Note: the PDK is modified. The flow below ran on ASAP7 with modified .lib files, in which the cells' delays, pin capacitances and power were randomly rescaled. The results are therefore not those of the original ASAP7. The other PDK files (.lef, .gds, wire RC) are unchanged.

[config.mk]
export PLATFORM = asap7
export DESIGN_NAME = mar_burst_flat
export DESIGN_NICKNAME = d
export VERILOG_FILES = /design/src/rtl/mar_burst_if.sv /design/src/rtl/mar_burst.sv /design/src/flat_wrapper.sv
export SDC_FILE = /design/constraint.sdc
export NUM_CORES = 1
export LEC_CHECK = 0
export ABC_AREA = 1
export BC_NLDM_LIB_FILES = /design/modified/asap7sc7p5t_AO_RVT_FF_nldm_211120.lib /design/modified/asap7sc7p5t_INVBUF_RVT_FF_nldm_220122.lib /design/modified/asap7sc7p5t_OA_RVT_FF_nldm_211120.lib /design/modified/asap7sc7p5t_SIMPLE_RVT_FF_nldm_211120.lib /design/modified/asap7sc7p5t_SEQ_RVT_FF_nldm_220123.lib
export BUFFER_PORTS_ARGS = -buffer_cell BUFx2_ASAP7_75t_R
export CORE_MARGIN = 1
export CORE_UTILIZATION = 52
export CORNER = BC
export CTS_CLUSTER_DIAMETER = 5
export DETAILED_ROUTE_END_ITERATION = 7
export GPL_ROUTABILITY_DRIVEN = 0
export GPL_TIMING_DRIVEN = 1
export PLACE_DENSITY = 0.78
export SKIP_LAST_GASP = 1
export SLEW_MARGIN = 10
export SYNTH_ARGS = -nofsm -noshare
export SYNTH_HDL_FRONTEND = slang
export SYNTH_SLANG_ARGS = --single-unit
[constraint.sdc]
# times in ps, capacitances in fF
create_clock -name clk -period 360 [get_ports clk]
set_clock_uncertainty 20 [all_clocks]
set_input_delay 36 -clock clk [delete_from_list [all_inputs] [get_ports clk]]
set_output_delay 36 -clock clk [all_outputs]
set_load 2 [all_outputs]
[src/rtl/mar_burst_if.sv]
// Handshake and address bus between the datapath/memory controller and the
// burst address register.
interface mar_burst_if #(
  parameter int AW = 32,
  parameter int CW = 4
);
  logic [AW-1:0] Ds;
  logic          MARld;
  logic [1:0]    mode;
  logic [CW-1:0] burst_len;
  logic          start;
  logic          MFC;
  logic [AW-1:0] outToRAMAddress;
  logic          MOV;
  logic          busy;
  logic          done;
  logic          align_err;

  modport master (
    output Ds, MARld, mode, burst_len, start, MFC,
    input  outToRAMAddress, MOV, busy, done, align_err
  );

  modport slave (
    input  Ds, MARld, mode, burst_len, start, MFC,
    output outToRAMAddress, MOV, busy, done, align_err
  );
endinterface

[src/rtl/mar_burst.sv]
// Memory address register with burst sequencing: issues 1..2^CW beats at a
// size-dependent stride, one beat per MFC acknowledge.
module mar_burst #(
  parameter int AW = 32,
  parameter int CW = 4
) (
  input logic       clk,
  input logic       reset,
  mar_burst_if.slave bus
);

  typedef enum logic [1:0] {IDLE, ISSUE, DONE} state_t;

  state_t        state;
  logic [AW-1:0] addr;
  logic [CW-1:0] cnt;
  logic [1:0]    mode_q;
  logic          mov_q, busy_q, done_q, err_q;

  logic [AW-1:0] src;
  logic          aligned;

  function automatic logic [AW-1:0] stride_of(input logic [1:0] m);
    stride_of = AW'(1) << m;
  endfunction

  // A same-cycle MARld means the freshly loaded Ds is the burst base.
  always_comb begin
    src     = bus.MARld ? bus.Ds : addr;
    aligned = ((src & (stride_of(bus.mode) - AW'(1))) == '0);
  end

  always_ff @(posedge clk) begin
    if (reset) begin
      state  <= IDLE;
      addr   <= '0;
      cnt    <= '0;
      mode_q <= 2'b00;
      mov_q  <= 1'b0;
      busy_q <= 1'b0;
      done_q <= 1'b0;
      err_q  <= 1'b0;
    end else begin
      case (state)
        IDLE: begin
          done_q <= 1'b0;
          if (bus.MARld) addr <= bus.Ds;
          if (bus.start) begin
            if (aligned) begin
              mode_q <= bus.mode;
              cnt    <= bus.burst_len;
              err_q  <= 1'b0;
              mov_q  <= 1'b1;
              busy_q <= 1'b1;
              state  <= ISSUE;
            end else begin
              err_q  <= 1'b1;
            end
          end
        end
        ISSUE: begin
          if (bus.MFC) begin
            if (cnt != '0) begin
              // Stride add wraps naturally at 2^AW.
              addr <= addr + stride_of(mode_q);
              cnt  <= cnt - CW'(1);
            end else begin
              mov_q  <= 1'b0;
              busy_q <= 1'b0;
              done_q <= 1'b1;
              state  <= DONE;
            end
          end
        end
        DONE: begin
          done_q <= 1'b0;
          state  <= IDLE;
        end
        default: state <= IDLE;
      endcase
    end
  end

  assign bus.outToRAMAddress = addr;
  assign bus.MOV             = mov_q;
  assign bus.busy            = busy_q;
  assign bus.done            = done_q;
  assign bus.align_err       = err_q;

endmodule

[src/flat_wrapper.sv]
// flat-port wrapper written by rule: the top's interface ports become plain ports
module mar_burst_flat 
#(
  parameter int AW = 32,
  parameter int CW = 4
)
  (clk, reset, bus_Ds, bus_MARld, bus_mode, bus_burst_len, bus_start, bus_MFC, bus_outToRAMAddress, bus_MOV, bus_busy, bus_done, bus_align_err);
  mar_burst_if #(.AW(AW), .CW(CW)) bus_i ();
  input logic clk;
  input logic reset;
  input wire logic [$bits(bus_i.Ds)-1:0] bus_Ds;
  input wire logic [$bits(bus_i.MARld)-1:0] bus_MARld;
  input wire logic [$bits(bus_i.mode)-1:0] bus_mode;
  input wire logic [$bits(bus_i.burst_len)-1:0] bus_burst_len;
  input wire logic [$bits(bus_i.start)-1:0] bus_start;
  input wire logic [$bits(bus_i.MFC)-1:0] bus_MFC;
  output wire logic [$bits(bus_i.outToRAMAddress)-1:0] bus_outToRAMAddress;
  output wire logic [$bits(bus_i.MOV)-1:0] bus_MOV;
  output wire logic [$bits(bus_i.busy)-1:0] bus_busy;
  output wire logic [$bits(bus_i.done)-1:0] bus_done;
  output wire logic [$bits(bus_i.align_err)-1:0] bus_align_err;
  assign bus_i.Ds = bus_Ds;
  assign bus_i.MARld = bus_MARld;
  assign bus_i.mode = bus_mode;
  assign bus_i.burst_len = bus_burst_len;
  assign bus_i.start = bus_start;
  assign bus_i.MFC = bus_MFC;
  assign bus_outToRAMAddress = bus_i.outToRAMAddress;
  assign bus_MOV = bus_i.MOV;
  assign bus_busy = bus_i.busy;
  assign bus_done = bus_i.done;
  assign bus_align_err = bus_i.align_err;
  mar_burst #(.AW(AW), .CW(CW)) u_core (.clk(clk), .reset(reset), .bus(bus_i));
endmodule
[asap7_excerpts/config.mk]
# From asap7/config.mk (excerpt)
# A value set with ?= is a default, which the design's own settings replace.
export DONT_USE_CELLS          = *x1p*_ASAP7* *xp*_ASAP7*
export DONT_USE_CELLS          += SDF* ICG*
export IO_PLACER_H             ?= M4
export IO_PLACER_V             ?= M5
export MIN_ROUTING_LAYER       ?= M2
export MIN_CLK_ROUTING_LAYER   ?= M4
export MAX_ROUTING_LAYER       ?= M7
[asap7_excerpts/tech.lef]
# From asap7/lef/asap7_tech_1x_201209.lef (excerpt)
LAYER M2
  TYPE ROUTING ;
  DIRECTION HORIZONTAL ;
  WIDTH 0.018 ;
  PITCH 0.045 0.036 ;
END M2
LAYER M3
  TYPE ROUTING ;
  DIRECTION VERTICAL ;
  PITCH 0.036 ;
  WIDTH 0.018 ;
END M3
LAYER M4
  TYPE ROUTING ;
  DIRECTION HORIZONTAL ;
  PITCH 0.048 ;
  WIDTH 0.024 ;
END M4
LAYER M5
  TYPE ROUTING ;
  DIRECTION VERTICAL ;
  PITCH 0.048 ;
  WIDTH 0.024 ;
END M5
LAYER M6
  TYPE ROUTING ;
  DIRECTION HORIZONTAL ;
  PITCH 0.064 ;
  WIDTH 0.032 ;
END M6
LAYER M7
  TYPE ROUTING ;
  DIRECTION VERTICAL ;
  PITCH 0.064 ;
  WIDTH 0.032 ;
  TYPE ROUTING ;
  DIRECTION VERTICAL ;
END M7
# From asap7/lef/asap7sc7p5t_28_R_1x_220121a.lef (excerpt)
SITE asap7sc7p5t
  CLASS CORE ;
  SIZE 0.054 BY 0.270 ;
END asap7sc7p5t
[asap7_excerpts/setRC.tcl]
# From asap7/setRC.tcl (excerpt)
# kohm/um and fF/um, for estimates until the routed wires are extracted.
set_layer_rc -layer M2 -resistance 4.62311E-02 -capacitance 1.84542E-01
set_layer_rc -layer M3 -resistance 3.63251E-02 -capacitance 1.53955E-01
set_layer_rc -layer M4 -resistance 2.03083E-02 -capacitance 1.89434E-01
set_layer_rc -layer M5 -resistance 1.93005E-02 -capacitance 1.71593E-01
set_layer_rc -layer M6 -resistance 1.18619E-02 -capacitance 1.76146E-01
set_layer_rc -layer M7 -resistance 1.25311E-02 -capacitance 1.47030E-01
set_wire_rc -signal -resistance 3.23151E-02 -capacitance 1.73323E-01
set_wire_rc -clock -resistance 5.13971E-02 -capacitance 1.44549E-01
[asap7_excerpts/modified/cells.lib]
/* Modified .lib (not the original ASAP7 values) */
/* Excerpt of the modified library that the flow read. Cells: for some kinds of gate, the type with
   the most instances after synthesis (run 1). It also covers part of the worst setup path after
   synthesis (run 1). Delay tables are given for some arcs of that path, cut to the rows and columns
   near its slews and loads. Further tables are examples, with their first few index points only.
   Units and nominal conditions, the same in each file, are given once. Other cells, attributes and
   tables are omitted. */
/* /design/modified/asap7sc7p5t_AO_RVT_FF_nldm_211120.lib (modified) */
library (asap7sc7p5t_AO_RVT_FF_nldm_211120) {
  delay_model : table_lookup;
  capacitive_load_unit (1,ff);
  leakage_power_unit : "1pW";
  time_unit : "1ps";
  voltage_unit : "1V";
  nom_voltage : 0.77;
  lu_table_template (delay_template_7x7_x1) {
    variable_1 : input_net_transition;
    variable_2 : total_output_net_capacitance;
  }
  cell (AOI21x1_ASAP7_75t_R) {
    area : 0.11664;
    leakage_power () {
      value : 84.8322;
    }
    pin (Y) {
      direction : output;
      function : "(!A1 * !B) + (!A2 * !B)";
      timing () {
        related_pin : "A2";
        timing_sense : negative_unate;
        timing_type : combinational;
        cell_rise (delay_template_7x7_x1) {
          index_1 ("5, 10, 20");
          index_2 ("0.36, 0.72");
          values ( \
            "8.47237, 9.69722", \
            "9.9399, 11.2326", \
            "12.0255, 13.5482" \
          );
        }
      }
    }
    pin (A1) {
      direction : input;
      capacitance : 1.51254;
      rise_capacitance : 1.4924;
      fall_capacitance : 1.51254;
    }
    pin (A2) {
      direction : input;
      capacitance : 1.32952;
      rise_capacitance : 1.32838;
      fall_capacitance : 1.32952;
    }
    pin (B) {
      direction : input;
      capacitance : 1.51478;
      rise_capacitance : 1.51478;
      fall_capacitance : 1.51174;
    }
  }
}
/* /design/modified/asap7sc7p5t_INVBUF_RVT_FF_nldm_220122.lib (modified) */
library (asap7sc7p5t_INVBUF_RVT_FF_nldm_211120) {
  lu_table_template (delay_template_7x7_x1) {
    variable_1 : input_net_transition;
    variable_2 : total_output_net_capacitance;
  }
  cell (BUFx2_ASAP7_75t_R) {
    area : 0.0729;
    leakage_power () {
      value : 108.723;
    }
    pin (Y) {
      direction : output;
      function : "A";
      timing () {
        related_pin : "A";
        timing_sense : positive_unate;
        timing_type : combinational;
        cell_rise (delay_template_7x7_x1) {
          index_1 ("5, 10");
          index_2 ("1.44, 2.88");
          values ( \
            "18.8645, 22.2643", \
            "21.1312, 24.5224" \
          );
        }
      }
    }
    pin (A) {
      direction : input;
      capacitance : 0.611665;
      rise_capacitance : 0.611665;
      fall_capacitance : 0.611308;
    }
  }
  cell (INVx1_ASAP7_75t_R) {
    area : 0.04374;
    leakage_power () {
      value : 43.7057;
    }
    pin (Y) {
      direction : output;
      function : "!A";
    }
    pin (A) {
      direction : input;
      capacitance : 0.854645;
      rise_capacitance : 0.854598;
      fall_capacitance : 0.854645;
    }
  }
  cell (INVx3_ASAP7_75t_R) {
    area : 0.0729;
    pin (Y) {
      direction : output;
      function : "!A";
      timing () {
        related_pin : "A";
        timing_sense : negative_unate;
        timing_type : combinational;
        cell_fall (delay_template_7x7_x1) {
          index_1 ("40, 80, 160");
          index_2 ("1.44, 2.88, 5.76");
          values ( \
            "8.87053, 12.2444, 17.5381", \
            "10.8109, 15.3118, 22.4002", \
            "12.6752, 18.6857, 28.0604" \
          );
        }
      }
    }
    pin (A) {
      direction : input;
      capacitance : 2.44931;
      rise_capacitance : 2.44834;
      fall_capacitance : 2.44931;
    }
  }
}
/* /design/modified/asap7sc7p5t_OA_RVT_FF_nldm_211120.lib (modified) */
library (asap7sc7p5t_OA_RVT_FF_nldm_211120) {
  lu_table_template (delay_template_7x7_x1) {
    variable_1 : input_net_transition;
    variable_2 : total_output_net_capacitance;
  }
  power_lut_template (power_template_7x7_x1) {
    variable_1 : input_transition_time;
    variable_2 : total_output_net_capacitance;
  }
  cell (OAI21x1_ASAP7_75t_R) {
    area : 0.11664;
    leakage_power () {
      value : 89.7431;
    }
    pin (Y) {
      direction : output;
      function : "(!A1 * !A2) + (!B)";
      timing () {
        related_pin : "A1";
        timing_sense : negative_unate;
        timing_type : combinational;
        cell_rise (delay_template_7x7_x1) {
          index_1 ("5, 10");
          index_2 ("5.76, 11.52");
          values ( \
            "25.1242, 42.93", \
            "26.9015, 44.8534" \
          );
        }
      }
      internal_power () {
        related_pin : "B";
        when : "(!A1 * A2)";
        rise_power (power_template_7x7_x1) {
          index_1 ("5, 10");
          index_2 ("0.72, 1.44");
          values ( \
            "0.372115, 0.37931", \
            "0.363494, 0.367836" \
          );
        }
      }
    }
    pin (A1) {
      direction : input;
      capacitance : 1.12768;
      rise_capacitance : 1.12768;
      fall_capacitance : 1.11468;
    }
    pin (A2) {
      direction : input;
      capacitance : 0.981817;
      rise_capacitance : 0.980625;
      fall_capacitance : 0.981817;
    }
    pin (B) {
      direction : input;
      capacitance : 1.25479;
      rise_capacitance : 1.25423;
      fall_capacitance : 1.25479;
    }
  }
}
/* /design/modified/asap7sc7p5t_SIMPLE_RVT_FF_nldm_211120.lib (modified) */
library (asap7sc7p5t_SIMPLE_RVT_FF_nldm_250407) {
  lu_table_template (delay_template_7x7) {
    variable_1 : input_net_transition;
    variable_2 : total_output_net_capacitance;
  }
  power_lut_template (power_template_7x7) {
    variable_1 : input_transition_time;
    variable_2 : total_output_net_capacitance;
  }
  cell (AND2x2_ASAP7_75t_R) {
    area : 0.08748;
    cell_leakage_power : 112.409;
    leakage_power () {
      value : 112.409;
    }
    pin (Y) {
      direction : output;
      function : "(A * B)";
      timing () {
        related_pin : "A";
        timing_sense : positive_unate;
        timing_type : combinational;
        cell_rise (delay_template_7x7) {
          index_1 ("5, 10");
          index_2 ("1.44, 2.88, 5.76");
          values ( \
            "15.686, 18.3719, 23.0051", \
            "16.733, 19.4163, 24.0434" \
          );
        }
      }
    }
    pin (A) {
      direction : input;
      capacitance : 0.52594;
      rise_capacitance : 0.52594;
      fall_capacitance : 0.515439;
    }
    pin (B) {
      direction : input;
      capacitance : 0.53662;
      rise_capacitance : 0.535809;
      fall_capacitance : 0.53662;
    }
  }
  cell (NAND2x1_ASAP7_75t_R) {
    area : 0.08748;
    cell_leakage_power : 82.5158;
    leakage_power () {
      value : 82.5158;
    }
    pin (Y) {
      direction : output;
      function : "(!A) + (!B)";
      timing () {
        related_pin : "B";
        timing_sense : negative_unate;
        timing_type : combinational;
        cell_fall (delay_template_7x7) {
          index_1 ("5, 10, 20");
          index_2 ("0.72, 1.44, 2.88");
          values ( \
            "5.3844, 7.00622, 10.1408", \
            "6.58748, 8.52966, 11.7304", \
            "7.97806, 10.5562, 14.6532" \
          );
        }
      }
    }
    pin (A) {
      direction : input;
      capacitance : 1.06819;
      rise_capacitance : 1.06819;
      fall_capacitance : 1.03486;
    }
    pin (B) {
      direction : input;
      capacitance : 1.06974;
      rise_capacitance : 1.06815;
      fall_capacitance : 1.06974;
    }
  }
  cell (NOR2x1_ASAP7_75t_R) {
    area : 0.08748;
    cell_leakage_power : 35.3221;
    leakage_power () {
      value : 35.3221;
    }
    pin (Y) {
      direction : output;
      function : "(!A * !B)";
      timing () {
        related_pin : "A";
        timing_sense : negative_unate;
        timing_type : combinational;
        cell_rise (delay_template_7x7) {
          index_1 ("5, 10, 20");
          index_2 ("0.72, 1.44, 2.88");
          values ( \
            "6.79579, 8.68784, 12.3885", \
            "8.01646, 9.9689, 13.688", \
            "9.58907, 11.9169, 16.0495" \
          );
        }
      }
      internal_power () {
        related_pin : "B";
        rise_power (power_template_7x7) {
          index_1 ("5, 10");
          index_2 ("0.72, 1.44");
          values ( \
            "0.507016, 0.518733", \
            "0.493989, 0.503706" \
          );
        }
      }
    }
    pin (A) {
      direction : input;
      capacitance : 1.22017;
      rise_capacitance : 1.17908;
      fall_capacitance : 1.22017;
    }
    pin (B) {
      direction : input;
      capacitance : 1.23669;
      rise_capacitance : 1.23669;
      fall_capacitance : 1.2345;
    }
  }
  cell (OR3x1_ASAP7_75t_R) {
    area : 0.08748;
    pin (Y) {
      direction : output;
      function : "(A) + (B) + (C)";
      timing () {
        related_pin : "A";
        timing_sense : positive_unate;
        timing_type : combinational;
        cell_fall (delay_template_7x7) {
          index_1 ("10, 20, 40, 80");
          index_2 ("0.72, 1.44, 2.88");
          values ( \
            "16.5383, 18.7354, 22.3987", \
            "18.9879, 21.1833, 24.8467", \
            "22.8186, 25.0883, 28.8461", \
            "28.5141, 30.8298, 34.6143" \
          );
        }
      }
    }
    pin (A) {
      direction : input;
      capacitance : 0.601399;
      rise_capacitance : 0.601399;
      fall_capacitance : 0.60027;
    }
    pin (B) {
      direction : input;
      capacitance : 0.564132;
      rise_capacitance : 0.553343;
      fall_capacitance : 0.564132;
    }
    pin (C) {
      direction : input;
      capacitance : 0.594567;
      rise_capacitance : 0.58251;
      fall_capacitance : 0.594567;
    }
  }
  cell (OR4x1_ASAP7_75t_R) {
    area : 0.10206;
    cell_leakage_power : 66.9243;
    leakage_power () {
      value : 66.9243;
    }
    pin (Y) {
      direction : output;
      function : "(A) + (B) + (C) + (D)";
    }
    pin (A) {
      direction : input;
      capacitance : 0.604376;
      rise_capacitance : 0.604376;
      fall_capacitance : 0.60295;
    }
    pin (B) {
      direction : input;
      capacitance : 0.564553;
      rise_capacitance : 0.553972;
      fall_capacitance : 0.564553;
    }
    pin (C) {
      direction : input;
      capacitance : 0.563347;
      rise_capacitance : 0.551693;
      fall_capacitance : 0.563347;
    }
    pin (D) {
      direction : input;
      capacitance : 0.580008;
      rise_capacitance : 0.567336;
      fall_capacitance : 0.580008;
    }
  }
  cell (XOR2x2_ASAP7_75t_R) {
    area : 0.16038;
    cell_leakage_power : 129.33;
    leakage_power () {
      value : 129.33;
    }
    pin (Y) {
      direction : output;
      function : "(A * !B) + (!A * B)";
      timing () {
        related_pin : "A";
        timing_sense : non_unate;
        timing_type : combinational;
        cell_rise (delay_template_7x7) {
          index_1 ("20, 40, 80");
          index_2 ("2.88, 5.76, 11.52");
          values ( \
            "30.7917, 35.3546, 43.5677", \
            "34.681, 39.2323, 47.4357", \
            "40.4242, 44.9761, 53.1834" \
          );
        }
      }
    }
    pin (A) {
      direction : input;
      capacitance : 1.23482;
      rise_capacitance : 1.13921;
      fall_capacitance : 1.23482;
    }
    pin (B) {
      direction : input;
      capacitance : 1.34136;
      rise_capacitance : 1.34136;
      fall_capacitance : 1.33325;
    }
  }
}
/* /design/modified/asap7sc7p5t_SEQ_RVT_FF_nldm_220123.lib (modified) */
library (asap7sc7p5t_SEQ_RVT_FF_nldm_220123) {
  lu_table_template (delay_template_7x7) {
    variable_1 : input_net_transition;
    variable_2 : total_output_net_capacitance;
  }
  power_lut_template (passive_power_template_7x1) {
    variable_1 : input_transition_time;
  }
  cell (DFFHQNx1_ASAP7_75t_R) {
    area : 0.2916;
    leakage_power () {
      value : 223.033;
    }
    pin (QN) {
      direction : output;
      function : "IQN";
      timing () {
        related_pin : "CLK";
        timing_sense : non_unate;
        timing_type : rising_edge;
        cell_rise (delay_template_7x7) {
          index_1 ("5, 10");
          index_2 ("5.76, 11.52");
          values ( \
            "53.199, 69.636", \
            "54.8056, 71.2561" \
          );
        }
      }
    }
    pin (CLK) {
      direction : input;
      capacitance : 0.459369;
      rise_capacitance : 0.455355;
      fall_capacitance : 0.459369;
      internal_power () {
        when : "(!D * !QN)";
        fall_power (passive_power_template_7x1) {
          index_1 ("5, 10");
          values ( \
            "0.642345, 0.63716" \
          );
        }
      }
    }
    pin (D) {
      direction : input;
      capacitance : 0.546788;
      rise_capacitance : 0.546788;
      fall_capacitance : 0.544945;
    }
    ff (IQN,IQNN) {
      clocked_on : "CLK";
      next_state : "!D";
    }
  }
}
Results with the modified .lib:
[Word level (Yosys, flattened, before mapping)]
Index checks and enable logic that the tools add are counted.
Word-level totals
  register bits: 43
  bits in latches: 0
  memory bits (writable): 0
  bits in read-only memories: 0
  input port bits: 43
  output and inout port bits: 36
  word-level logic and storage cells: 56
  memories kept: 0
Operators by class
  $add $sub $neg: 3
  multiply operators: 0
  divide/modulo/power cells: 0
  $lt $le $gt $ge: 0
  equal/unequal tests: 7
  shifts and indexed selects: 2
  mux-type cells: 23
  bitwise operators: 1
  reductions and logical operators: 13
Operators by type and width (count)
  32-bit 2-to-1 mux: 3
  32-bit one-hot mux with 2 select lines: 1
  1-bit by 2-bit left shift with 32-bit output (first input constant): 2
  32-bit adder: 1
  32-bit bitwise AND: 1
  32-bit zero test: 1
  32-bit by 1-bit subtractor with 32-bit output (second input constant): 1
  4-bit 2-to-1 mux: 4
  5-bit AND reduction: 2
  3-bit AND reduction: 3
  2-bit 2-to-1 mux: 4
  4-bit one-hot mux with 2 select lines: 1
  1-bit 2-to-1 mux: 7
  2-bit != test (second input constant): 3
  2-bit by 1-bit != test with 1-bit output (second input constant): 2
  1-bit one-hot mux with 2 select lines: 2
  2-bit one-hot mux with 2 select lines: 1
  4-bit AND reduction: 1
  2-bit nonzero test: 2
  4-bit nonzero test: 1
  4-bit by 1-bit subtractor with 4-bit output (second input constant): 1
  2-bit by 1-bit == test with 1-bit output (second input constant): 1
  2-bit == test (second input constant): 1
  2-bit zero test: 1
  other kinds (2): 2

[Longest topological paths before layout]
Gate-level depths: netlist (run 1).
  word-level depth: 7
  depth in mapped cells: 11
  gate-level depth less buffers: 11

[Worst setup path before layout (run 1)]
Ideal clock, no wire load.
  path kind: reg-to-reg
  from: register u_core.mode_q[1]
  to: register u_core.addr[19], in the netlist u_core.bus.outToRAMAddress[19]
  library setup time: 13.9 ps
  data arrival time: 253.0 ps
  data required time: 326.1 ps
  setup slack: 73.2 ps
  cell stages (with the launch flop): 11
  buffers on the path: 0
  period minus slack after synthesis: 286.8 ps
  path through: DFFHQNx1 -> INVx3 -> NAND2x1 -> XOR2x2 -> NAND2x2 -> OAI21x1 -> NAND2x2 -> OR3x1 -> NAND2x1 -> NAND2x1 -> AOI21x1
On the way
  word-level cells in the longest chain between the ends: 5
Ends and longest elaborated chain
  start: declaration: RTL line mar_burst.sv:17  | logic [1:0] mode_q;
  start signal: assignment: RTL line mar_burst.sv:50  | mode_q <= bus.mode;
  1-bit by 2-bit left shift with 32-bit output: RTL line mar_burst.sv:24  | stride_of = AW'(1) << m;
  32-bit adder: RTL line mar_burst.sv:65  | addr <= addr + stride_of(mode_q);
  32-bit 2-to-1 mux: RTL line mar_burst.sv:63  | if (cnt != '0) begin
  32-bit 2-to-1 mux: RTL line mar_burst.sv:62  | if (bus.MFC) begin
  32-bit one-hot mux with 2 select lines: RTL line mar_burst.sv:44  | case (state)
  end signal: assignment: RTL line mar_burst.sv:47  | if (bus.MARld) addr <= bus.Ds;
  end signal: assignment: RTL line mar_burst.sv:65
  end: declaration: RTL line mar_burst.sv:15  | logic [AW-1:0] addr;
No other way between the ends. The select of a mux whose other input is x is not followed.
A chain may end at the register's enable or synchronous reset.

[Worst setup path in the final report (run 1)]
Ends and elaborated chain as after synthesis.

[Use of the excerpt's cells after synthesis (run 1)]
Instances and area
  INVx1: count 75, area 3.280 µm²
  OAI21x1: count 51, area 5.949 µm²
  DFFHQNx1: count 43, area 12.539 µm²
  NOR2x1: count 42, area 3.674 µm²
  NAND2x1: count 40, area 3.499 µm²
  AOI21x1: count 26, area 3.033 µm²
  OR4x1: count 13, area 1.327 µm²
  AND2x2: count 13, area 1.137 µm²
  BUFx2: count 12, area 0.875 µm²
  XOR2x2: count 11, area 1.764 µm²
  OR3x1: count 5, area 0.437 µm²
  INVx3: count 1, area 0.073 µm²
  types not in the excerpt (18): count 115, area 12.903 µm²
  total: count 447, area 50.491 µm²

[Slew, load and delay along the worst setup path after synthesis (run 1)]
Ideal clock, no wire load.
Launch
  path kind: reg-to-reg
  clock arrival at the launching flip-flop: 0.0 ps
Arc by arc
  DFFHQNx1: timing arc CLK to QN, transitions rise to rise, slew at the input 0.0 ps, fanout 5, output load 6.22 fF, cell delay 52.9 ps
  INVx3: timing arc A to Y, transitions rise to fall, slew at the input 45.9 ps, fanout 3, output load 2.16 fF, cell delay 10.9 ps
  NAND2x1: timing arc B to Y, transitions fall to rise, slew at the input 14.4 ps, fanout 2, output load 2.38 fF, cell delay 14.8 ps
  XOR2x2: timing arc A to Y, transitions rise to rise, slew at the input 27.4 ps, fanout 4, output load 5.71 fF, cell delay 36.7 ps
  NAND2x2: timing arc B to Y, transitions rise to fall, slew at the input 22.2 ps, fanout 1, output load 1.11 fF, cell delay 7.7 ps
  OAI21x1: timing arc A1 to Y, transitions fall to rise, slew at the input 9.7 ps, fanout 7, output load 10.66 fF, cell delay 42.1 ps
  NAND2x2: timing arc B to Y, transitions rise to fall, slew at the input 81.1 ps, fanout 7, output load 8.54 fF, cell delay 28.6 ps
  OR3x1: timing arc A to Y, transitions fall to fall, slew at the input 39.3 ps, fanout 2, output load 2.48 fF, cell delay 27.7 ps
  NAND2x1: timing arc B to Y, transitions fall to rise, slew at the input 15.3 ps, fanout 1, output load 1.07 fF, cell delay 10.8 ps
  NAND2x1: timing arc B to Y, transitions rise to fall, slew at the input 17.6 ps, fanout 1, output load 1.33 fF, cell delay 9.7 ps
  AOI21x1: timing arc A2 to Y, transitions fall to rise, slew at the input 12.5 ps, fanout 1, output load 0.55 fF, cell delay 11.2 ps
End of the path
  data arrival time: 253.0 ps
  data required time: 326.1 ps
  setup slack: 73.2 ps

Results with the modified .lib:
==> results of run 1 <==
critical path, cell delays in order, from the launching register on:
cell and delay [ps]:
DFFHQNx1 64, INVx3 12, NAND2x1 16, XOR2x2 37
NAND2x2 8, OAI21x1 46, NAND2x2 32, OR3x1 30
NAND2x1 12, NAND2x1 11, AOI21x1 12
state kept, by name, indices dropped and copies added (netlist names):
signal,flops
u_core.state,2
u_core.bus.MOV,1
u_core.cnt,4
u_core.bus.done,1
u_core.mode_q,2
u_core.bus.outToRAMAddress,32
u_core.bus.align_err,1
power groups by stage:
| stage | Combinational (mW) | Clock, mW | Sequential (mW) |
|---|---|---|---|
| after global routing | 0.292 | 0.0909 | 0.231 |
| after CTS | 0.278 | 0.0863 | 0.229 |
| after floorplan | 0.222 | 0 | 0.228 |
| final | 0.278 | 0.0855 | 0.229 |
| after detailed placement | 0.269 | 0 | 0.234 |
| after global placement | 0.266 | 0 | 0.234 |
cell usage in the layout, fill, tap and decap left out:
cell      Yosys  routed
AO21x1       16      16
INVx1        75      75
OA21x2       42      42
BUFx2        12     121
NOR2x1       42      42
XOR2x1        1       1
NAND3x1      13      13
AND4x1        1       1
AOI211x1      2       2
AND2x2       13      13
BUFx3         4       2
OAI21x1      51      51
XOR2x2       11      11
OR3x1         5       5
NOR2x2        5       5
NAND2x1      40      40
AND3x1        7       7
DFFHQNx1     43      43
OR4x1        13      13
INVx3         1       1
BUFx6f        2       5
OR2x2         7       7
NOR3x1        1       1
AOI21x1      26      26
INVx2         2       4
OR5x1         3       3
AND3x4        1       1
NAND2x2       5       5
OA211x2       2       2
final cells by class:
type | count | area (µm²) | share of cell area (%)
multi-input cells | 307 | 32.8 | 54.0
flip-flops and latches | 43 | 12.5 | 20.6
repair buffers | 122 | 9.21 | 15.2
inverters | 78 | 3.48 | 5.73
well taps | 72 | 2.10 | 3.45
clock buffers | 6 | 0.510 | 0.839
clock inverters | 2 | 0.102 | 0.168
worst max-delay path by stage:
stage	slack (ps)	cells past startpoint	to	start
6_report	45	10	u_core.bus.outToRAMAddress[19]$_SDFFE_PP0P_	u_core.mode_q[1]$_SDFFE_PP0P_
5_1_grt	34	10	u_core.bus.outToRAMAddress[19]$_SDFFE_PP0P_	u_core.mode_q[0]$_SDFFE_PP0P_
4_1_cts	46	9	u_core.bus.outToRAMAddress[15]$_SDFFE_PP0P_	u_core.cnt[0]$_SDFFE_PP0P_
3_5_place_dp	47	9	u_core.bus.outToRAMAddress[15]$_SDFFE_PP0P_	u_core.cnt[0]$_SDFFE_PP0P_
3_3_place_gp	49	9	u_core.bus.outToRAMAddress[15]$_SDFFE_PP0P_	u_core.cnt[0]$_SDFFE_PP0P_
2_1_floorplan	73	10	u_core.bus.outToRAMAddress[19]$_SDFFE_PP0P_	u_core.mode_q[1]$_SDFFE_PP0P_
synth_stat cells:
cell type	count	area (µm²)
OA21x2	42	4.29
AND3x1	7	0.612
BUFx3	4	0.350
OR2x2	7	0.612
XOR2x1	1	0.175
BUFx2	12	0.875
AND4x1	1	0.102
XOR2x2	11	1.76
NOR2x1	42	3.67
BUFx6f	2	0.292
INVx2	2	0.117
NOR2x2	5	0.729
NOR3x1	1	0.160
AND2x2	13	1.14
AOI21x1	26	3.03
INVx1	75	3.28
AND3x4	1	0.204
AOI211x1	2	0.350
OAI21x1	51	5.95
NAND2x2	5	0.729
AO21x1	16	1.40
OR5x1	3	0.350
BUFx4f	1	0.117
OR3x1	5	0.437
OA211x2	2	0.233
INVx3	1	0.0729
NAND3x1	13	2.08
OR4x1	13	1.33
NAND2x1	40	3.50
DFFHQNx1	43	12.5
cell families (layout without fill, tap and decap cells):
group	count (synthesis)	in the layout	share of synthesized area [%]
DFF	43	43	24.8
xor gates and xnor gates	12	12	3.84
buffers and inverters	97	208	10.1
and+or+nand+nor	156	156	31.0
AOI/OAI and AO/OA	139	139	30.2
per-stage QoR:
stage | hold WS (ps) | cell area [µm²] | cells | utilization, % | worst slack [ps]
4_1_cts | 0.460 | 60.7 | 629 | 63.9 | 46.5
3_5_place_dp | 32.0 | 57.4 | 584 | 60.4 | 46.7
6_report | 2.80 | 60.8 | 630 | 64.0 | 44.8
5_1_grt | 1.19 | 60.8 | 630 | 64.0 | 34.4
3_3_place_gp | 32.2 | 57.4 | 584 | 60.4 | 48.9
2_1_floorplan | 12.0 | 50.5 | 447 | - | 73.2
per-layer routing:
metal	up-vias	routed length, µm	global-route usage, %	share of wire, %
M4	44	92	2.97	8.7
M6	0	0	0	0
M1	1669	-	-	-
M7	-	0	0	0
M3	189	538	21.2	51
M5	0	42	2.53	4.0
M2	2129	387	19.7	37
what timing repair did:
item / CTS / global route
hold buffers: 37 / 1
endpoints found under the setup margin: 0 / 0
endpoints found under the hold margin: 36 / 1
==> out/results.ini, run 1 <==
[power_and_ir_drop]
p_leak_nw=40.8
p_int_mw=0.332
finalPower_mw=0.592
p_switching_mw=0.260
seq_power_share_pct=38.6
ir_worst_vdd_uv=2900
cellPowerDensity_nw_per_um2=9730
power_frac_clock_pct=14.4
swShare_pct=43.9
combinationalPowerShare_pct=46.9

[yosys]
synth_seq_cells=43
synth.distinct_cells=30
synth_warnings=1
syn_inst=447
syn_avg_cell_area_um2=0.113
seq_area_frac_synth_pct=24.8
synth_nets=490
synthesis.area_um2=50.5

[sta]
maxSlewHeadroom_pct=39.5
worstMarginPinSlew_ps=194
final.setup.tns_ps=0
final_hold_viol_count=0
slew_violations=0
min_period_over_period_pct=87.5
fin_crit_ps=315
final-setup-viol-count=0
fmax_mhz=3170
rsz0062_at_grt=false

[global_routing]
grt_max_degree=44
grt.total_usage_pct=9.60
grt_overflow=0
grt_first_pass_wirelength_um=1780
grt_pass1_vias=4124

[floorplan]
die-height_um=11.9
dieWidth_um=11.9
core-area_um2=95.0
initial_core_util_pct=53.1
rows=36
pin_count=79
die_area_um2=140

[final_layout]
fin_nets=600
diodes=0
fillerInstances=552
area_growth_pct=20.4
drive_gt1_share_pct=39.2

[worst_setup_path]
cp-start-kind=register
reg2reg_depth=10
critPathKind=register to register
r2r_slack_ps=45
worstPathMaxFanout=7
rr_endpoint=u_core.bus.outToRAMAddress[19]$_SDFFE_PP0P_
r2r-start=u_core.mode_q[1]$_SDFFE_PP0P_
arrival_ps=346
cp_data_required_time_ps=391
cp-end-kind=register

[clock_tree]
cts_resized=0
cts_tree=done
clock-sinks=43
path_clk_slew_ps=42
cts_root_buf=BUFx2
htree_levels=2
clk_path_buf_depth=2
numCtsBuffers=5
clk_latency_ps=63
cts_setup_buffers=0

[outcome]
outcome=finished clean

[route]
routed_via_density=6.40
drtAntennaViolNets=0
route.detailed.drc=0
drt_iter0_markers=41
wl_per_cell_um=1.68
drtPass1Iterations=4
via_count=4031
drt-total-wl_um=1060

[worst_hold_path]
hold_end=u_core.cnt[2]$_SDFFE_PP0P_
hp-start=bus_burst_len[2]
min_path_type=input pin to register
whs_path_depth=5

[job]
drv_cap=0

[placed_design]
hpwl_um=803
io_buffers=78

(Power assumes the default switching activity.)
==> run 2, diff against run 1 <==
Settings changed: CORE_MARGIN 1 to not set, RECOVER_POWER set to 50, REMOVE_ABC_BUFFERS set to 1.
Results with the modified .lib:
==> out/results.ini, run 2 (synthesis results as in run 1) <==
[route]
wl_per_cell_um=1.61  ; -4.0%
drt-total-wl_um=1020  ; -3.9%
routed_via_density=6.32  ; -1.3%
drtPass1Iterations=2  ; -2
drt_iter0_markers=56  ; +37%
route.detailed.drc=0  ; unchanged
via_count=3985  ; -1.1%
drtAntennaViolNets=0  ; unchanged

[sta]
final-setup-viol-count=0  ; unchanged
fin_crit_ps=312  ; -3.47 ps
fin_ws_ps=48.3  ; +3.47 ps
rsz0062_at_grt=false
worstMarginPinSlew_ps=372  ; +179 ps
fmax_mhz=3210  ; +1.1%
final_hold_viol_count=0  ; unchanged
final.setup.tns_ps=0  ; unchanged
slew_violations=44  ; +44
min_period_over_period_pct=86.6  ; -0.96 points
maxSlewHeadroom_pct=-16.4  ; -56 points

[clock_tree]
cts_resized=0  ; unchanged
clk_latency_ps=63  ; about the same
cts_tree=done
cts_setup_buffers=0  ; unchanged
path_clk_slew_ps=42  ; about the same
numCtsBuffers=5  ; unchanged
clk_path_buf_depth=2  ; unchanged
clock-sinks=43  ; unchanged
htree_levels=2  ; unchanged
hold_buffers=38  ; +2.7%
cts_root_buf=BUFx2

[worst_hold_path]
hp-start=reset
min_path_type=input pin to register
whs_path_depth=4  ; -1
hold_end=u_core.bus.outToRAMAddress[1]$_SDFFE_PP0P_

[final_layout]
fin_nets=601  ; +0.17%
largest_register_ffs=32  ; unchanged
regArea_um2=12.5  ; unchanged
multi_input_area_um2=32.8  ; unchanged
final_area_um2=60.7  ; -0.14%
final_util_pct=63.9  ; -0.092 points
diodes=0  ; unchanged
final_cell_mix=123 x BUFx2, 77 x INVx1, 51 x OAI21x1, 43 x DFFHQNx1
final_common_cell=BUFx2
drive_gt1_share_pct=39.0  ; -0.25 points
fillerInstances=539  ; -2.4%
area_growth_pct=20.2

[worst_setup_path]
r2r_slack_ps=48  ; +3 ps
critPathKind=register to register
cp-start-kind=register
arrival_ps=344  ; -2 ps
rr_endpoint=u_core.bus.outToRAMAddress[20]$_SDFFE_PP0P_
reg2reg_depth=9  ; -1
cp-end-kind=register
r2r-start=u_core.cnt[0]$_SDFFE_PP0P_
worstPathMaxFanout=32  ; +25
cp_data_required_time_ps=392  ; about the same

[placed_design]
pre_cts_slack_ps=59.4  ; +12.7 ps
hpwl_um=764  ; -4.9%
dpl-instance-area_um2=57.2  ; -0.36%
io_buffers=78  ; unchanged

[outcome]
violations=capacitance limit, slew limit
outcome=finished, violations left

[power_and_ir_drop]
p_leak_nw=40.6  ; -0.45%
finalPower_mw=0.593  ; +0.23%
ir_worst_vdd_uv=2710  ; -6.3%
cellPowerDensity_nw_per_um2=9770  ; +0.37%

[floorplan]
die-height_um=11.9  ; unchanged
pin_count=79  ; unchanged
rows=36  ; unchanged
core-area_um2=95.0  ; unchanged
die_area_um2=140  ; unchanged
dieWidth_um=11.9  ; unchanged
initial_core_util_pct=53.1  ; unchanged

[global_routing]
grt.total_usage_pct=9.28  ; -0.32 points
grt_overflow=0  ; unchanged
grt_max_degree=44  ; unchanged
grt_first_pass_wirelength_um=1710  ; -3.9%
grt_pass1_vias=3949  ; -4.2%

[job]
drv_cap=1  ; +1

==> run 2: cell types whose count changed in the layout (fill, tap and decap cells not counted) <==
cell | previous run | this run
BUFx3 | 2 | 3
BUFx2 | 121 | 123
BUFx6f | 5 | 3
INVx2 | 4 | 2
INVx1 | 75 | 77
==> run 2: metrics by stage <==
step | hold slack (ps) | cells
finish | 2.82 | 631
floorplan | 12.0 | 428
detailed placement | 32.5 | 583
global route | -1.68 | 631
CTS | 0.217 | 629
global placement | 32.1 | 583
==> run 2: worst max path at each step <==
stage,from,depth (start not counted),end
detailed placement,u_core.mode_q[0]$_SDFFE_PP0P_,11,u_core.bus.outToRAMAddress[17]$_SDFFE_PP0P_
finish,u_core.cnt[0]$_SDFFE_PP0P_,9,u_core.bus.outToRAMAddress[20]$_SDFFE_PP0P_
CTS,u_core.mode_q[0]$_SDFFE_PP0P_,10,u_core.bus.outToRAMAddress[19]$_SDFFE_PP0P_
global route,u_core.cnt[0]$_SDFFE_PP0P_,9,u_core.bus.outToRAMAddress[20]$_SDFFE_PP0P_
floorplan,u_core.state[1]$_SDFFE_PP0P_,6,u_core.bus.outToRAMAddress[10]$_SDFFE_PP0P_
global placement,u_core.cnt[0]$_SDFFE_PP0P_,9,u_core.bus.outToRAMAddress[20]$_SDFFE_PP0P_
==> run 2: report_power, final <==
group / internal [mW] / switching [mW]
clock network: 0.0257 / 0.0590
registers: 0.193 / 0.0347
logic: 0.116 / 0.164
==> run 2: area by class of cell <==
class	count	area share, %
sequential	43	20.7
clock buffer	6	0.841
tap	72	3.46
multi-input combinational	307	54.1
timing repair buffer	123	15.1
clock inverter	2	0.168
inverter	78	5.69
==> run 2: critical path, cell delays in order (launching register included) <==
cell and delay (ps):
DFFHQNx1 56, NAND2x2 22, NOR2x1 18, NAND2x1 15, AND3x4 26, NOR2x2 15
AOI21x1 24, BUFx6f 39, OA21x2 32, OA21x2 20
==> run 2: layer usage <==
metal / wire length [µm] / global-route usage, %
M4: 84 / 2.94
M5: 48 / 3.07
M2: 390 / 20.0
M3: 496 / 19.1
M6: 0 / 0
M7: 0 / 0
==> run 3, diff against run 2 <==
Settings changed: CORE_UTILIZATION 52 to 30, PLACE_DENSITY 0.78 to 0.53.
Clock period 360 ps to 280 ps, I/O delays scaled along.
Results with the modified .lib:
==> out/results.ini, run 3 (synthesis results as in run 1) <==
[power_and_ir_drop]
power_frac_clock_pct=14.5  ; +0.2 points
ir_worst_vdd_uv=2960  ; +9.2%
seq_power_share_pct=36.5  ; -2.0 points
combinationalPowerShare_pct=49.0  ; +1.7 points
p_switching_mw=0.344  ; +33%
p_leak_nw=46.7  ; +15%
cellPowerDensity_nw_per_um2=12100  ; +23%
swShare_pct=42.8  ; -0.69 points
p_int_mw=0.460  ; +37%

[sta]
final_hold_viol_count=0  ; unchanged
fin_ws_ps=0.523  ; -47.8 ps
final-setup-viol-count=0  ; unchanged
fin_crit_ps=279  ; -32.2 ps
fmax_mhz=3580  ; +12%
rsz0062_at_grt=true
min_period_over_period_pct=99.8  ; +13 points
slew_violations=0  ; -100%
maxSlewHeadroom_pct=69.5  ; +86 points
worstMarginPinSlew_ps=97.6  ; -275 ps

[global_routing]
grt_overflow=0  ; unchanged
grt_max_degree=28  ; -36%
grt_first_pass_wirelength_um=1870  ; +9.4%
grt.total_usage_pct=6.31  ; -3.0 points
grt_pass1_vias=4187  ; +6.0%

[worst_setup_path]
cp_data_required_time_ps=313  ; -79 ps
crit_family=simple AND/OR/NAND/NOR gates
worstPathMaxFanout=7  ; -78%
crit_start=u_core.mode_q[0]$_SDFFE_PP0P_
r2r-start=u_core.mode_q[0]$_SDFFE_PP0P_
cp_cell_sequence=INVx2, OR3x1, NOR2x1, NOR2x2, OAI21x1, NAND2x2, OR3x1, NAND2x1, NAND2x1, AOI21x1
slowest_stage=DFFHQNx2
cp-start-kind=register
slowest_delay_ps=58  ; +2 ps
cp-end-kind=register
critPathBufInv=1  ; unchanged
arrival_ps=313  ; -31 ps
critPathKind=register to register

[clock_tree]
cts_root_buf=BUFx4
clk_latency_ps=65  ; +2 ps
path_clk_slew_ps=26  ; -15 ps
clock-sinks=43  ; unchanged
cts_tree=done
numCtsBuffers=5  ; unchanged
htree_levels=2  ; unchanged
clk_path_buf_depth=2  ; unchanged

[final_layout]
drive_gt1_share_pct=45.6  ; +6.6 points
final_util_pct=40.8  ; -23 points
final_cell_mix=151 x BUFx2, 77 x INVx1, 51 x OAI21x1, 42 x NOR2x1, 42 x OA21x2
fillerInstances=885  ; +64%
diodes=0  ; unchanged
final_common_cell=BUFx2
largest_register_ffs=32  ; unchanged
area_growth_pct=32.2
fin_cells=713  ; +13%
fin_nets=661  ; +10%

[job]
drv_cap=0  ; -1

[worst_hold_path]
min_path_type=input pin to register
hp-start=bus_MFC

[floorplan]
die_area_um2=224  ; +60%
initial_core_util_pct=30.8  ; -22 points
core-area_um2=164  ; +72%
die-height_um=15.0  ; +26%
dieWidth_um=15.0  ; +26%
pin_count=79  ; unchanged
rows=47  ; +31%

[placed_design]
dp_cells=623  ; +6.9%
io_buffers=78  ; unchanged
hpwl_um=889  ; +16%
pre_cts_slack_ps=-7.61  ; -67.0 ps

[route]
drtAntennaViolNets=0  ; unchanged
drtPass1Iterations=3  ; +1
drt-total-wl_um=1180  ; +16%
route.detailed.drc=0  ; unchanged
drt-m2-wl_um=509  ; +31%
routed_via_density=5.89  ; -6.8%
wl_m4_um=76  ; -9.5%
dr_wl_m3_um=545  ; +9.9%
via_count=4198  ; +5.3%
wl_per_cell_um=1.66  ; +2.6%
drt_iter0_markers=65  ; +16%

[outcome]
outcome=finished clean

[run 3: cell count changes in the layout (fill, tap and decap cells not counted), sizes merged]
cell / before / now
BUF: 129 / 189
[run 3: timing repair]
action,CTS,global route
setup buffers,0,7
pin swaps,3,6
gates resized for setup,2,11
hold endpoints to repair,42,0
setup endpoints to repair,9,19
cloned,0,4
hold buffers,71,0
[run 3: cell type report]
class	count	area, µm²	area share (%)
Clock buffer	6	0.583	0.874
Clock inverter	2	0.0875	0.131
Inverter	78	3.47	5.20
Multi-Input combinational cell	307	32.9	49.3
Sequential cell	43	12.6	18.9
Tap cell	94	2.74	4.11
Timing Repair Buffer	183	14.4	21.5
[run 3: per-stage QoR]
step | instance area [µm²] | TNS [ps] | hold slack (ps) | power, mW
after floorplan | 48.9 | -9600 | 4.02 | 0.596
after global placement | 59.7 | -6.35 | 27.5 | 0.661
after detailed placement | 59.7 | -35.3 | 27.8 | 0.662
after CTS | 65.5 | 0 | 1.80 | 0.795
after global routing | 66.7 | -14.2 | 2.02 | 0.838
final | 66.7 | 0 | 4.54 | 0.804
[run 3: metal layers]
layer / vias to the layer above / global-route usage [%] / share of wire [%]
M1: 1790 / - / -
M2: 2208 / 14.5 / 43
M3: 151 / 12.3 / 46
M4: 49 / 1.61 / 6.4
M5: 0 / 2.31 / 4.2
M6: 0 / 0 / 0
M7: - / 0 / 0
[run 3: power groups by stage]
stage	Clock (mW)	Combinational, mW	Sequential (mW)
after floorplan	0	0.300	0.295
after global placement	0	0.360	0.301
after detailed placement	0	0.360	0.301
after CTS	0.120	0.382	0.294
after global routing	0.127	0.415	0.296
final	0.117	0.394	0.293
[run 3: tightest hold or removal path: stages]
cell,delay [ps]
BUFx2,15
BUFx2,22
AND4x1,19
AND2x2,17
[run 3: final timing paths]
path	endpoint	depth (start not counted)	slack, ps
setup / recovery	u_core.bus.outToRAMAddress[19]$_SDFFE_PP0P_	10	0.5
hold / removal	u_core.state[1]$_SDFFE_PP0P_	4	5
setup reg to reg	u_core.bus.outToRAMAddress[19]$_SDFFE_PP0P_	10	0.5
hold reg to reg	u_core.cnt[1]$_SDFFE_PP0P_	2	35
